[config.mk]
export PLATFORM = asap7
export DESIGN_NAME = npc_ctrl
export DESIGN_NICKNAME = d
export VERILOG_FILES = /design/src/rtl/npc_ctrl.sv
export SDC_FILE = /design/constraint.sdc
export NUM_CORES = 1
export LEC_CHECK = 0
export BUFFER_PORTS_ARGS = -buffer_cell BUFx4_ASAP7_75t_R
export CAP_MARGIN = 40
export CORE_MARGIN = 1.5
export CORE_UTILIZATION = 37
export CORNER = TC
export DETAILED_ROUTE_END_ITERATION = 7
export SLEW_MARGIN = 20
export SYNTH_ARGS = -nofsm -noshare
export SYNTH_HDL_FRONTEND = slang
export SYNTH_SLANG_ARGS = --single-unit
export TNS_END_PERCENT = 1
[constraint.sdc]
# times in ps, capacitances in fF
create_clock -name clk -period 500 [get_ports clk]
set_clock_uncertainty 10 [all_clocks]
set_input_delay 25 -clock clk [delete_from_list [all_inputs] [get_ports clk]]
set_output_delay 25 -clock clk [all_outputs]
set_load 2 [all_outputs]
[src/rtl/npc_ctrl.sv]
// rtl/npc_ctrl.sv - next-PC select and PC write control for the fetch stage
// Optional macro: NPC_PERF_EN enables the redirect/stall performance counters.
module npc_ctrl #(
  parameter logic [31:0] RESET_PC = 32'h00400000,
  parameter logic [31:0] EXC_VEC  = 32'h00400004
) (
  input  logic        clk,
  input  logic        rst,
  input  logic [31:0] pc_in,
  input  logic        stall,
  input  logic        br_taken,
  input  logic [31:0] br_target,
  input  logic        jmp,
  input  logic [31:0] jmp_target,
  input  logic        eret,
  input  logic [31:0] epc,
  input  logic        exc_req,
  output logic [31:0] pc_next,
  output logic        pc_we,
  output logic        flush,
  output logic        pend,
  output logic [31:0] redirect_cnt,
  output logic [31:0] stall_cnt
);

  localparam logic [1:0] ST_BOOT = 2'd0;
  localparam logic [1:0] ST_RUN  = 2'd1;
  localparam logic [1:0] ST_PEND = 2'd2;

  logic [1:0]  state_q, state_d;
  logic [31:0] pend_tgt_q, pend_tgt_d;
  logic [1:0]  pend_cls_q, pend_cls_d;

  logic        req_any;
  logic [1:0]  req_cls;
  logic [31:0] req_tgt;
  logic [31:0] pc_seq;
  logic [31:0] pc_raw;

  // Pick the highest-priority redirect request; lower ones are simply discarded
  always_comb begin
    req_any = exc_req | eret | jmp | br_taken;
    req_cls = 2'd0;
    req_tgt = br_target;
    if (exc_req) begin
      req_cls = 2'd3;
      req_tgt = EXC_VEC;
    end else if (eret) begin
      req_cls = 2'd2;
      req_tgt = epc;
    end else if (jmp) begin
      req_cls = 2'd1;
      req_tgt = jmp_target;
    end
  end

  assign pc_seq  = pc_in + 32'd4;
  assign pc_next = pc_raw & 32'hFFFF_FFFC;

  // Next-state and output decode; a redirect seen under stall is parked until the stall clears
  always_comb begin
    state_d    = state_q;
    pend_tgt_d = pend_tgt_q;
    pend_cls_d = pend_cls_q;
    pc_raw     = pc_seq;
    pc_we      = 1'b0;
    flush      = 1'b0;
    pend       = 1'b0;
    if (rst) begin
      state_d    = ST_BOOT;
      pend_tgt_d = 32'd0;
      pend_cls_d = 2'd0;
      pc_raw     = RESET_PC;
    end else begin
      case (state_q)
        ST_BOOT: begin
          pc_raw  = RESET_PC;
          state_d = ST_RUN;
        end
        ST_RUN: begin
          if (!stall) begin
            pc_we = 1'b1;
            if (req_any) begin
              pc_raw = req_tgt;
              flush  = 1'b1;
            end
          end else if (req_any) begin
            pend_tgt_d = req_tgt;
            pend_cls_d = req_cls;
            state_d    = ST_PEND;
          end
        end
        ST_PEND: begin
          pend   = 1'b1;
          pc_raw = pend_tgt_q;
          if (stall) begin
            if (req_any && (req_cls > pend_cls_q)) begin
              pend_tgt_d = req_tgt;
              pend_cls_d = req_cls;
            end
          end else begin
            pc_we   = 1'b1;
            flush   = 1'b1;
            state_d = ST_RUN;
            if (req_any && (req_cls > pend_cls_q)) begin
              pc_raw = req_tgt;
            end
          end
        end
        default: begin
          pc_raw  = RESET_PC;
          state_d = ST_BOOT;
        end
      endcase
    end
  end

  // State registers; reset is folded into the _d logic
  always_ff @(posedge clk) begin
    state_q    <= state_d;
    pend_tgt_q <= pend_tgt_d;
    pend_cls_q <= pend_cls_d;
  end

`ifdef NPC_PERF_EN
  logic [31:0] redirect_cnt_q, redirect_cnt_d;
  logic [31:0] stall_cnt_q, stall_cnt_d;

  // Count applied redirects and stalled cycles outside BOOT
  always_comb begin
    redirect_cnt_d = redirect_cnt_q;
    stall_cnt_d    = stall_cnt_q;
    if (rst) begin
      redirect_cnt_d = 32'd0;
      stall_cnt_d    = 32'd0;
    end else begin
      if (flush) begin
        redirect_cnt_d = redirect_cnt_q + 32'd1;
      end
      if (stall && ((state_q == ST_RUN) || (state_q == ST_PEND))) begin
        stall_cnt_d = stall_cnt_q + 32'd1;
      end
    end
  end

  // Counter registers
  always_ff @(posedge clk) begin
    redirect_cnt_q <= redirect_cnt_d;
    stall_cnt_q    <= stall_cnt_d;
  end

  assign redirect_cnt = redirect_cnt_q;
  assign stall_cnt    = stall_cnt_q;
`else
  assign redirect_cnt = 32'd0;
  assign stall_cnt    = 32'd0;
`endif

endmodule
# Yosys cells after proc, flatten, opt, wreduce, memory -nomap -nowiden
# Cells that the tools add are included.
# word_totals
regBits,36
inputBits,135
out_inout_bits,99
# op_classes
n_addsub,1
n_lt_le_gt_ge,1
eq_ne,7
n_mux,34
bitwise,3
n_reduce_logical,7
# op_table
op,n
$mux 32,11
$pmux 32 s2,2
$add 32x3->32 const B,1
$mux 2,9
$ne 2x2->1 const B,5
$mux 1,9
$pmux 2 s3,1
$reduce_and 5->1,1
$pmux 2 s2,1
$reduce_and 4->1,1
$or 1x1->1,3
$reduce_and 3->1,1
$eq 2x1->1 const B,1
$eq 2x2->1 const B,1
$gt 2x2->1,1
$logic_not 2->1,1
$pmux 1 s2,1
$reduce_bool 2->1,1
$reduce_or 2->1,1
$logic_and 1x1->1,1

# Longest topological paths before layout
# depth
word_depth,9
depth_mapped,9

# Worst setup path after synthesis
# OpenSTA, ideal clock, no wires.
# synth_path
path_kind,register -> register
from,reg state_q[1]
to,reg pend_tgt_q[14]
arrival_time_ps,253.2
required_time_ps,469.9
slack_ps,216.7
path_stages_with_launch,8
n_path_buf,2
path_cell_list,DFFHQNx1 -> INVx1 -> NAND2x1 -> OA22x2 -> BUFx6f -> BUFx12f -> NAND2x1 -> OA211x2
# synth_between
elab_chain_cells,3
elab_cells_between_ends,8
# synth_lines
item,line_no,text
start: declaration,30,"logic [1:0] state_q, state_d;"
start signal: assignment,120,state_q <= state_d;
$eq 2x2->1 / $eq 2x1->1 (equally long branches),75,case (state_q)
$ne 2x2->1 (no line) / $reduce_bool 2->1 (equally long branches),n/a,
$reduce_and 4->1 (no line),n/a,
end signal: assignment,121,pend_tgt_q <= pend_tgt_d;
end: declaration,31,"logic [31:0] pend_tgt_q, pend_tgt_d;"
# Several ways; a longest one is shown, not always the timed one.
# A chain may end at the register's enable or synchronous reset.

# Worst setup path after layout
# layout_path
from,reg state_q[0]
to,out pc_next[26]
# layout_between
elab_chain_cells,3
elab_cells_between_ends,4
# layout_lines
item,line_no,text
$eq 2x2->1 / $eq 2x1->1 (equally long branches),75,
$pmux 32 s2 *,75,
$mux 32 *,69,if (rst) begin
end: declaration,18,"output logic [31:0] pc_next,"
# Every way passes the cells marked *; elsewhere a longest branch is shown, timed or not.

==> run metrics <==
DR WL/cell 2.41 um; Root Buffer BUFx4; hold crit path type in2reg; fmax 2.23 GHz; Slew Limit Fails 0; dpl hpwl 1700 um; Slew @ Worst Pin 196 ps; Site Rows 50; Sink Count 34; die height 16.7 um; CTS resizes 0; Leak 74.7 nW; Reg2Reg Depth 4; syn avg cell area 0.108 sq um; period utilization 89.7%; hold path depth 3; total track usage 8.75%; CP Class reg2out; vias in the first global route 6013; total CTS buffers 5; CTS Buffer Depth 2; Avg Vias per Cell 7.22; First-pass DRT Iterations 4; IO Port Bufs 159; Critical Path RT 465 ps; status completed; largest net degree at the start of global routing 45; layout cell share with drive strength beyond 1 49.4%; hold_buf cts 2; cell count after synthesis 647; first-pass GRT wire length 3170 um; hold path start stall; RD Place Congestion 0.594; Crit path largest cell delay 99 ps; total gr overflow 0; #FFs+latches synth 34; relative slew slack 38.7%; worst r2r src state_q[1]; Final nets 903; RR Endpoint pend_tgt_q[17]; Crit-path slowest cell AND4x1; R2R setup slack 164 ps; Worst path top cell family by delay compound AO/OA/AOI/OAI gates; final hold viol count 0; Synth async-reset ratio 0%; Max-Cap Viols 0; TritonCTS clock tree built; Final min period 449 ps; area grow syn2layout 21.0%; CP endpoint kind output pin; Diodes inserted 0; dominant synthesized flop cell DFFHQNx1; total power 0.319 mW; RSZ-0062 raised after global routing no; H-tree depth 2; WHS 8.39 ps; crit path DAT 414 ps; post-CTS setup buffer count 0; critical path, cell by cell INVx1 -> AND4x1 -> AO21x1 -> AO32x1 -> OA21x2 -> BUFx4; Detailed Route WL 2090 um; post-synthesis cell type count 43; drt drc 0; Vias 6272; core area 184 sq um; peak supply drop 1580 uV; Final Setup Violations 0; post-synthesis instance area 69.7 sq um; Hold Path End state_q[0]; CP bufs+invs 2; sequential-to-total area share from yosys stat 14.2%; Pwr per Cell Area 3790 mW/mm^2; final antenna-violating net count 0; Initial Util 37.8%; Chip Width 16.7 um; setup TNS 0 ps; Ports 234; CP Max Fanout 19; CP Launch Type flip-flop; clock-pin slew on the worst setup and hold paths 24 ps; Die ar. 280 sq um; Ys Warns 1; violation count after the first detailed-route iteration 104; Worst-Skew Late Latency 57 ps
registers in the layout, summed over array words and instances (netlist names):
name	count
pend_tgt_q	30
state_q	2
pend_cls_q	2
per-layer routing:
metal	track usage (%)	vias to the layer above	wire length [um]
M7	0	-	0
M6	0	0	0
M5	2.80	0	101
M4	4.07	111	238
M3	16.6	451	927
M2	19.1	3291	824
M1	-	2419	-
metrics by stage:
step	setup slack (ps)	utilization [%]	instances	cell area [sq um]
finish	51.4	45.7	869	84.3
CTS	58.0	45.7	869	84.3
detailed placement	120	45.0	859	82.9
global placement	120	45.0	859	82.9
global route	39.8	45.7	869	84.3
floorplan	217	-	712	72.6
how the worst max path moves through the flow:
stage | from | endpoint | slack [ps] | depth (start not counted)
finish | state_q[0] | pc_next[26] | 51 | 6
global route | state_q[0] | pc_next[26] | 40 | 6
CTS | state_q[0] | pc_next[29] | 58 | 6
detailed placement | eret | pc_next[29] | 120 | 7
global placement | eret | pc_next[29] | 120 | 7
floorplan | state_q[1] | pend_tgt_q[14] | 217 | 7
cells in the final DEF, fill, tap and decap left out, types with 6 or more instances in the layout:
| master | instances |
|---|---|
| AOI21x1 | 8 |
| XOR2x2 | 7 |
| AND2x2 | 38 |
| AO32x1 | 14 |
| OA31x2 | 13 |
| OR3x1 | 10 |
| OA21x2 | 46 |
| NAND2x1 | 51 |
| AND4x1 | 23 |
| TIELOx1 | 66 |
| DFFHQNx1 | 34 |
| OAI21x1 | 8 |
| AND3x1 | 25 |
| OR2x2 | 22 |
| XNOR2x2 | 8 |
| INVx1 | 59 |
| AO21x1 | 41 |
| BUFx4 | 164 |
| OA211x2 | 53 |
| AND5x1 | 7 |
| NOR2x1 | 17 |
| AO31x2 | 6 |
worst reg2reg max path, stage delays in order (launching register included):
cell and delay (ps):
DFFHQNx1 72, INVx1 43, NAND2x1 54, OA22x2 91, OA211x2 53
area by class of cell:
class / count / area, sq um
clock buffer: 8 / 1.27
fill: 1031 / 100
inverter: 61 / 2.70
multi-input combinational: 435 / 47.9
sequential: 34 / 9.91
tap: 100 / 2.92
tie: 66 / 2.89
timing repair buffer: 165 / 16.8
Yosys cell counts, types with 17 or more instances:
cell type / n / area share [%]
AND2x2: 38 / 4.8
AND3x1: 25 / 3.1
AND4x1: 23 / 3.4
AO21x1: 41 / 5.1
BUFx2: 97 / 10
DFFHQNx1: 34 / 14
INVx1: 59 / 3.7
NAND2x1: 51 / 6.4
NOR2x1: 17 / 2.1
OA211x2: 53 / 8.9
OA21x2: 46 / 6.7
OR2x2: 22 / 2.8
where the power goes:
group	internal [mW]	leakage, nW	switching [mW]
clock	0.0499	1.76	0.0308
sequential	0.0904	7.63	0.00376
combinational	0.0736	65.3	0.0707
cells by family (layout without fill, tap and decap cells):
group                     Yosys count  after routing  synth area share (%)
AOI/OAI and AO/OA                 214            214                  37.6
xor gates and xnor gates           15             15                  3.45
buffers and inverters             177            234                  17.1
DFF                                34             34                  14.2
other                               1             66                0.0627
and+or+nand+nor                   206            206                  27.6
No activity file was read; power rests on OpenSTA's default activity.
